[config.mk]
export PLATFORM = ihp-sg13g2
export DESIGN_NAME = mem_stream_scheduler
export DESIGN_NICKNAME = d
export VERILOG_FILES = /design/src/rtl/mem_sched_pkg.sv /design/src/rtl/stream_fifo.sv /design/src/rtl/mem_stream_scheduler.sv
export SDC_FILE = /design/constraint.sdc
export NUM_CORES = 2
export LEC_CHECK = 0
export BUFFER_PORTS_ARGS = -buffer_cell sg13g2_buf_2
export CORE_MARGIN = 20
export CORE_UTILIZATION = 30
export CTS_CLUSTER_DIAMETER = 40
export DETAILED_ROUTE_END_ITERATION = 7
export GPL_TIMING_DRIVEN = 0
export HOLD_SLACK_MARGIN = 0.12
export REMOVE_ABC_BUFFERS = 1
export SLEW_MARGIN = 20
export SYNTH_ARGS = -nofsm -noshare
export SYNTH_HDL_FRONTEND = slang
export SYNTH_SLANG_ARGS = --single-unit
[constraint.sdc]
create_clock -name clk -period 1.9 [get_ports clk]
set_clock_uncertainty 0.1 [all_clocks]
set_input_delay 0.19 -clock clk [delete_from_list [all_inputs] [get_ports clk]]
set_output_delay 0.19 -clock clk [all_outputs]
set_load 0.1 [all_outputs]
[src/rtl/mem_sched_pkg.sv]
// Shared types for the memory stream scheduler: stream ids, FSM states, read-return tags.
package mem_sched_pkg;

  typedef enum logic [1:0] {STR_ACT, STR_WGT, STR_OUT} stream_e;
  typedef enum logic [1:0] {IDLE, RUN, DRAIN} state_e;

  localparam int BW_CNT_WIDTH = 32;

  typedef struct packed {
    logic    valid;
    stream_e id;
  } tag_t;

  function automatic logic [BW_CNT_WIDTH-1:0] sat_inc(input logic [BW_CNT_WIDTH-1:0] v);
    return (&v) ? v : v + BW_CNT_WIDTH'(1);
  endfunction

endpackage

[src/rtl/stream_fifo.sv]
// Registered circular FIFO; a push while full is taken only when a pop happens in the same cycle.
module stream_fifo #(
  parameter int WIDTH = 128,
  parameter int DEPTH = 4
) (
  input  logic               clk,
  input  logic               rst_in,
  input  logic               push,
  input  logic [WIDTH-1:0]   push_data,
  input  logic               pop,
  output logic [WIDTH-1:0]   head,
  output logic [$clog2(DEPTH):0] count,
  output logic               full,
  output logic               empty
);
  localparam int AW = $clog2(DEPTH);

  logic [WIDTH-1:0] mem_q [DEPTH];
  logic [AW-1:0]    rd_ptr_q, wr_ptr_q;
  logic [AW:0]      count_q;
  logic             do_push, do_pop;

  assign full    = (count_q == (AW+1)'(DEPTH));
  assign empty   = (count_q == '0);
  assign count   = count_q;
  assign head    = mem_q[rd_ptr_q];
  assign do_pop  = pop && !empty;
  assign do_push = push && (!full || do_pop);

  always_ff @(posedge clk) begin
    if (do_push) mem_q[wr_ptr_q] <= push_data;
  end

  always_ff @(posedge clk) begin
    if (rst_in) begin
      rd_ptr_q <= '0;
      wr_ptr_q <= '0;
      count_q  <= '0;
    end else begin
      if (do_push) wr_ptr_q <= wr_ptr_q + AW'(1);
      if (do_pop)  rd_ptr_q <= rd_ptr_q + AW'(1);
      case ({do_push, do_pop})
        2'b10:   count_q <= count_q + (AW+1)'(1);
        2'b01:   count_q <= count_q - (AW+1)'(1);
        default: count_q <= count_q;
      endcase
    end
  end

endmodule

[src/rtl/mem_stream_scheduler.sv]
// Shares one memory port between activation reads, weight reads and output writes.
// Defining MEM_SCHED_BW_COUNTERS_EN adds saturating accepted read/write counters.
//
// state | meaning
// IDLE  | waiting for start; job parameters latched on start
// RUN   | issuing requests until every read has been accepted
// DRAIN | waiting for read returns, chip pops and remaining output writes
module mem_stream_scheduler
  import mem_sched_pkg::*;
#(
  parameter int MEM_BW     = 128,
  parameter int ADDR_WIDTH = 20,
  parameter int RD_LATENCY = 2,
  parameter int FIFO_DEPTH = 4
) (
  input  logic                  clk,
  input  logic                  rst_in,
  input  logic                  start,
  input  logic [ADDR_WIDTH-1:0] act_base,
  input  logic [ADDR_WIDTH-1:0] wgt_base,
  input  logic [ADDR_WIDTH-1:0] out_base,
  input  logic [ADDR_WIDTH-1:0] act_words,
  input  logic [ADDR_WIDTH-1:0] wgt_words,
  input  logic [ADDR_WIDTH-1:0] out_words,
  output logic                  busy,
  output logic                  done,
  output logic                  overflow_err,
  output logic [MEM_BW-1:0]     act_data,
  output logic                  act_valid,
  input  logic                  act_ready,
  output logic [MEM_BW-1:0]     wgt_data,
  output logic                  wgt_valid,
  input  logic                  wgt_ready,
  input  logic [MEM_BW-1:0]     out_data,
  input  logic                  out_valid,
  output logic                  mem_req,
  output logic                  mem_we,
  output logic [ADDR_WIDTH-1:0] mem_addr,
  output logic [MEM_BW-1:0]     mem_wdata,
  input  logic                  mem_ready,
  input  logic [MEM_BW-1:0]     mem_rdata
`ifdef MEM_SCHED_BW_COUNTERS_EN
  ,
  output logic [BW_CNT_WIDTH-1:0] bw_rd_words,
  output logic [BW_CNT_WIDTH-1:0] bw_wr_words
`endif
);
  localparam int CW = $clog2(FIFO_DEPTH) + 1;

  state_e                state_q, state_d;
  logic [ADDR_WIDTH-1:0] act_rem_q, wgt_rem_q, out_rem_q;
  logic [ADDR_WIDTH-1:0] act_addr_q, wgt_addr_q, out_addr_q;
  logic                  rr_wgt_q, hold_q, overflow_q;
  stream_e               hold_id_q;
  tag_t                  tag_q [RD_LATENCY];

  logic [CW-1:0]     act_count, wgt_count, out_count, act_inflight, wgt_inflight;
  logic [CW:0]       act_credit, wgt_credit;
  logic              act_full, act_empty, wgt_full, wgt_empty, out_full, out_empty;
  logic [MEM_BW-1:0] act_head, wgt_head, out_head;
  logic              act_elig, wgt_elig, wr_elig, gnt_valid, accept, all_done;
  logic              act_push, wgt_push, act_pop, wgt_pop, out_take, out_pop;
  stream_e           gnt_id;
  tag_t              ret_tag;

  stream_fifo #(.WIDTH(MEM_BW), .DEPTH(FIFO_DEPTH)) u_act_fifo (
    .clk, .rst_in, .push(act_push), .push_data(mem_rdata), .pop(act_pop),
    .head(act_head), .count(act_count), .full(act_full), .empty(act_empty));

  stream_fifo #(.WIDTH(MEM_BW), .DEPTH(FIFO_DEPTH)) u_wgt_fifo (
    .clk, .rst_in, .push(wgt_push), .push_data(mem_rdata), .pop(wgt_pop),
    .head(wgt_head), .count(wgt_count), .full(wgt_full), .empty(wgt_empty));

  stream_fifo #(.WIDTH(MEM_BW), .DEPTH(FIFO_DEPTH)) u_out_fifo (
    .clk, .rst_in, .push(out_take), .push_data(out_data), .pop(out_pop),
    .head(out_head), .count(out_count), .full(out_full), .empty(out_empty));

  assign ret_tag      = tag_q[RD_LATENCY-1];
  assign act_push     = ret_tag.valid && (ret_tag.id == STR_ACT);
  assign wgt_push     = ret_tag.valid && (ret_tag.id == STR_WGT);
  assign act_valid    = !act_empty;
  assign wgt_valid    = !wgt_empty;
  assign act_data     = act_empty ? '0 : act_head;
  assign wgt_data     = wgt_empty ? '0 : wgt_head;
  assign act_pop      = act_valid && act_ready;
  assign wgt_pop      = wgt_valid && wgt_ready;
  assign out_take     = busy && out_valid && (out_rem_q != '0);
  assign accept       = gnt_valid && mem_ready;
  assign out_pop      = accept && (gnt_id == STR_OUT);
  assign overflow_err = overflow_q;

  // Credits count reads still in the tag pipe, so a FIFO can never be overrun on return.
  always_comb begin
    act_inflight = '0;
    wgt_inflight = '0;
    for (int i = 0; i < RD_LATENCY; i++) begin
      if (tag_q[i].valid && tag_q[i].id == STR_ACT) act_inflight = act_inflight + CW'(1);
      if (tag_q[i].valid && tag_q[i].id == STR_WGT) wgt_inflight = wgt_inflight + CW'(1);
    end
    act_credit = {1'b0, act_count} + {1'b0, act_inflight};
    wgt_credit = {1'b0, wgt_count} + {1'b0, wgt_inflight};
    act_elig   = busy && (act_rem_q != '0) && !act_full && (act_credit < (CW+1)'(FIFO_DEPTH));
    wgt_elig   = busy && (wgt_rem_q != '0) && !wgt_full && (wgt_credit < (CW+1)'(FIFO_DEPTH));
    wr_elig    = busy && !out_empty;
  end

  // A stalled request keeps its grant so the memory sees stable fields.
  always_comb begin
    gnt_valid = 1'b0;
    gnt_id    = STR_ACT;
    if (hold_q) begin
      gnt_valid = 1'b1;
      gnt_id    = hold_id_q;
    end else if (wr_elig) begin
      gnt_valid = 1'b1;
      gnt_id    = STR_OUT;
    end else if (act_elig && (!rr_wgt_q || !wgt_elig)) begin
      gnt_valid = 1'b1;
      gnt_id    = STR_ACT;
    end else if (wgt_elig) begin
      gnt_valid = 1'b1;
      gnt_id    = STR_WGT;
    end
  end

  always_comb begin
    mem_req   = gnt_valid;
    mem_we    = gnt_valid && (gnt_id == STR_OUT);
    mem_addr  = '0;
    mem_wdata = '0;
    if (gnt_valid) begin
      case (gnt_id)
        STR_ACT: mem_addr = act_addr_q;
        STR_WGT: mem_addr = wgt_addr_q;
        default: begin
          mem_addr  = out_addr_q;
          mem_wdata = out_head;
        end
      endcase
    end
  end

  assign all_done = (act_rem_q == '0) && (wgt_rem_q == '0) && (out_rem_q == '0) &&
                    (act_inflight == '0) && (wgt_inflight == '0) &&
                    (act_count == '0) && (wgt_count == '0) && (out_count == '0);

  always_ff @(posedge clk) begin
    if (rst_in) state_q <= IDLE;
    else        state_q <= state_d;
  end

  always_comb begin
    state_d = state_q;
    case (state_q)
      IDLE:    if (start) state_d = RUN;
      RUN:     if ((act_rem_q == '0) && (wgt_rem_q == '0)) state_d = DRAIN;
      DRAIN:   if (all_done) state_d = IDLE;
      default: state_d = IDLE;
    endcase
  end

  always_comb begin
    busy = (state_q != IDLE);
    done = (state_q == DRAIN) && all_done;
  end

  always_ff @(posedge clk) begin
    if (rst_in) begin
      act_rem_q  <= '0;
      wgt_rem_q  <= '0;
      out_rem_q  <= '0;
      act_addr_q <= '0;
      wgt_addr_q <= '0;
      out_addr_q <= '0;
      rr_wgt_q   <= 1'b0;
      hold_q     <= 1'b0;
      hold_id_q  <= STR_ACT;
      overflow_q <= 1'b0;
      for (int i = 0; i < RD_LATENCY; i++) tag_q[i] <= '0;
    end else begin
      hold_q          <= gnt_valid && !mem_ready;
      hold_id_q       <= gnt_id;
      tag_q[0].valid  <= accept && (gnt_id != STR_OUT);
      tag_q[0].id     <= gnt_id;
      for (int i = 1; i < RD_LATENCY; i++) tag_q[i] <= tag_q[i-1];
      if (state_q == IDLE) begin
        if (start) begin
          act_rem_q  <= act_words;
          wgt_rem_q  <= wgt_words;
          out_rem_q  <= out_words;
          act_addr_q <= act_base;
          wgt_addr_q <= wgt_base;
          out_addr_q <= out_base;
          rr_wgt_q   <= 1'b0;
          overflow_q <= 1'b0;
        end
      end else begin
        if (accept) begin
          case (gnt_id)
            STR_ACT: begin
              act_rem_q  <= act_rem_q - ADDR_WIDTH'(1);
              act_addr_q <= act_addr_q + ADDR_WIDTH'(1);
              rr_wgt_q   <= 1'b1;
            end
            STR_WGT: begin
              wgt_rem_q  <= wgt_rem_q - ADDR_WIDTH'(1);
              wgt_addr_q <= wgt_addr_q + ADDR_WIDTH'(1);
              rr_wgt_q   <= 1'b0;
            end
            default: out_addr_q <= out_addr_q + ADDR_WIDTH'(1);
          endcase
        end
        // Dropped words still count toward the job's output total.
        if (out_take) begin
          out_rem_q <= out_rem_q - ADDR_WIDTH'(1);
          if (out_full && !out_pop) overflow_q <= 1'b1;
        end
      end
    end
  end

`ifdef MEM_SCHED_BW_COUNTERS_EN
  always_ff @(posedge clk) begin
    if (rst_in) begin
      bw_rd_words <= '0;
      bw_wr_words <= '0;
    end else if (accept) begin
      if (gnt_id == STR_OUT) bw_wr_words <= sat_inc(bw_wr_words);
      else                   bw_rd_words <= sat_inc(bw_rd_words);
    end
  end
`endif

endmodule

==> metrics.md <==
| Metric | Value |
|---|---|
| Metal4 Routed Length | 7620 µm |
| Residual DRC | 0 |
| WP data arrival | 2.20 ns |
| Crit path kind | flop to output port |
| Cell Chain, Critical Path | nor2_2 > buf_8 > inv_16 > buf_16 > nand2b_1 > a21o_1 > or4_1 > a21oi_2 > buf_8 > buf_16 > mux2_1 > a221oi_1 > buf_8 |
| Max-fanout violation count | 0 |
| Cell variety after synth | 39 |
| CP max-delay cell | a221oi_1 |
| Port buffer count | 793 |
| Fmax | 401 MHz |
| Most Frequent Cell on Critical Path | buf_8 |
| DR vias | 56500 |
| Post-Layout Cell Count | 9659 |
| Peak supply drop | 61300 µV |
| Crit start category | flop |
| Reg clk slew, reported paths | 0.02 ns |
| Overall Power | 124000 µW |
| Period minus WS final | 2.49 ns |
| WL per Instance | 42.1 µm |
| Hold Vio Cnt, Final | 0 |
| Ys flop type | dfrbpq_1 |
| Min-Delay Path Class | flop to flop |
| Initial drt markers | 2950 |
| Final worst-path cycle share | 131% |
| Initial Utilization | 30.2% |
| # setup viols final | 1547 |
| Antenna violations before repair | 31 |
| Die X | 737 µm |
| Area delta synth->final | 43.5% |
| Slew at the pin closest to its max-slew limit | 0.547 ns |
| Metal3 WL post-DR | 194000 µm |
| Grt ovf | 0 |
| Clk sink count | 1694 |
| Final HPWL DP | 301000 µm |
| Placed Instances | 8194 |
| All-layer global routing usage | 9.16% |
| Vias in the first global route | 61000 |
| Vias per Instance | 5.85 |
| Wl on Metal2 | 204000 µm |
| IO Pins | 794 |
| # Taps | 0 |
| Crit-path max FO | 6 |
| Clk buf depth | 4 |
| Core footprint | 482000 µm² |
| Bufs and invs on worst path | 6 |
| Layout cell share with drive strength beyond 1 | 21.3% |
| Failing checks | negative setup slack |
| Largest net degree at the start of global routing | 9 |
| Clock H-tree levels | 6 |
| Leak | 19.2 µW |
| Final net count | 9754 |
| Cell Area, Synth | 146000 µm² |
| # Max-Cap Violations | 0 |
| Rel. slew slack | 78.2% |
| Status | finished, violations left |
| WL final | 407000 µm |
| Power per cell area | 592 nW/µm² |
| Slew Viols, Final | 0 |
| Post-route design area | 209000 µm² |
| Die ar. | 543000 µm² |
| CTS tree | built |
| Clk Latency, worst-skew pair | 0.43 ns |
| FP Rows | 183 |
| Die height | 737 µm |
| Yosys warnings | 1 |
| First-pass GRT wire length | 559000 µm |
| Critical path endpoint category | output port |
| Root buf cell | buf_16 |
| Post-route ant nets | 0 |
| Drt pass-1 iters | 5 |
| Worst setup margin | -0.593 ns |
| Syn Inst Count | 5750 |
| #FFs+latches synth | 1694 |
| RD Place Congestion | 0.575 |
| RSZ-0062 raised after global routing | true |
| CP required | 1.61 ns |
| Post-synthesis sequential area ratio | 57.0% |
| Total CTS buffers | 430 |
| Avg Cell Area, Syn | 25.3 µm² |
| Critical Path Max Stage Delay | 0.28 ns |
| Setup TNS | -403.47 ns |
| Pre-CTS setup slack | -3.55 ns |
| Area after DPL | 163000 µm² |
| Crit-path leading delay family | buffers and inverters |
worst min-delay path, cell delays in order, from the launching register on:
cell and delay, ns:
dfrbpq_1 0.18, a21oi_1 0.05, nor3_1 0.03
sequential cells by signal (all words and copies together) (netlist names), 3 cells and up, named ones only:
signal / count
u_act_fifo.count: 3
act_rem_q: 20
wgt_addr_q: 20
u_act_fifo.mem_q: 512
out_addr_q: 20
tag_q: 5
u_out_fifo.count: 3
wgt_rem_q: 20
u_wgt_fifo.count: 3
out_rem_q: 20
act_addr_q: 20
u_out_fifo.mem_q: 512
u_wgt_fifo.mem_q: 512
metal layers:
metal,GRT usage [%],vias up,share of wire [%]
Metal1,-,28300,-
Metal2,20.5,26900,50
Metal3,16.3,1193,48
Metal4,0.112,54,1.9
Metal5,0.0695,-,0.27
cells by family (layout without fill, tap and decap cells):
kind of cell	Yosys count	in the layout	synth area share [%]
DFF	1694	1694	57.0
other	1	1700	0.00498
muxes	1964	1964	29.7
and+or+nand+nor	973	973	5.95
AOI/OAI and AO/OA	382	382	2.62
xor gates and xnor gates	16	16	0.159
buffers and inverters	720	2930	4.59
area by class of cell:
type	count	area, µm²
clock buffer	530	22800
multi-input combinational	3335	56600
clock inverter	184	1330
timing repair buffer	2158	32600
sequential	1694	83000
inverter	58	348
tie	1694	12300
antenna	6	32.7
fill	26300	273000
timing repair:
item | in CTS | in global routing
endpoints found under the setup margin | 2091 | 2008
resized for setup | 660 | 843
setup buffers | 87 | 151
endpoints found under the hold margin | 1688 | 4
hold buffers | 528 | 4
pin swaps | 32 | 55
synthesized netlist by cell type, drive strengths merged (12+ instances only):
cell type,number,area (µm²)
dfrbpq,1694,83000
a21oi,126,1140
mux4,384,14600
nand3,25,227
and3,17,216
nor3,60,552
or2,28,256
a22oi,53,575
nand4,12,131
nor4,30,381
a221oi,30,435
mux2,1580,28700
and2,292,2650
a21o,24,307
inv,58,318
nand2b,14,127
nand2,114,831
nor2,193,1410
o21ai,149,1350
nor2b,149,1350
buf,662,6360
final timing paths:
kind | endpoint | slack, ns | start | cells past startpoint
setup / recovery | mem_addr[0] | -0.59 | state_q[1] | 13
hold / removal | overflow_err | 0.19 | overflow_err | 2
setup reg to reg | u_out_fifo.mem_q[2][46] | -0.53 | u_out_fifo.count[1] | 14
hold reg to reg | overflow_err | 0.19 | overflow_err | 2
placed cells by master, fill, tap and decap left out, drive strengths merged:
cell / synthesis / layout
a22oi: 53 / 53
a21o: 24 / 24
nand3: 25 / 25
nor2: 193 / 193
nand2b: 14 / 14
nor3: 60 / 60
inv: 58 / 242
a21oi: 126 / 126
or3: 10 / 10
xor2: 6 / 6
nand4: 12 / 12
antennanp: 0 / 6
or4: 9 / 9
and4: 10 / 10
and2: 292 / 292
mux4: 384 / 384
and3: 17 / 17
dfrbpq: 1694 / 1694
buf: 662 / 2156
tiehi: 1 / 1694
nor2b: 149 / 149
a221oi: 30 / 30
nand3b: 10 / 10
nor4: 30 / 30
nand2: 114 / 114
xnor2: 10 / 10
dlygate4sd3: 0 / 532
or2: 28 / 28
o21ai: 149 / 149
mux2: 1580 / 1580
per-stage QoR:
stage                     hold slack, ns  utilization (%)
after floorplan                    0.143                -
after global placement             0.173             33.0
after global routing               0.121             43.4
final                              0.191             43.4
after detailed placement           0.185             33.9
after CTS                          0.120             41.7
power by group:
group / internal (µW) / switching, µW
Sequential: 54800 / 1790
Combinational: 7380 / 5570
Clock: 38800 / 15400
No activity file was read; power rests on OpenSTA's default activity.
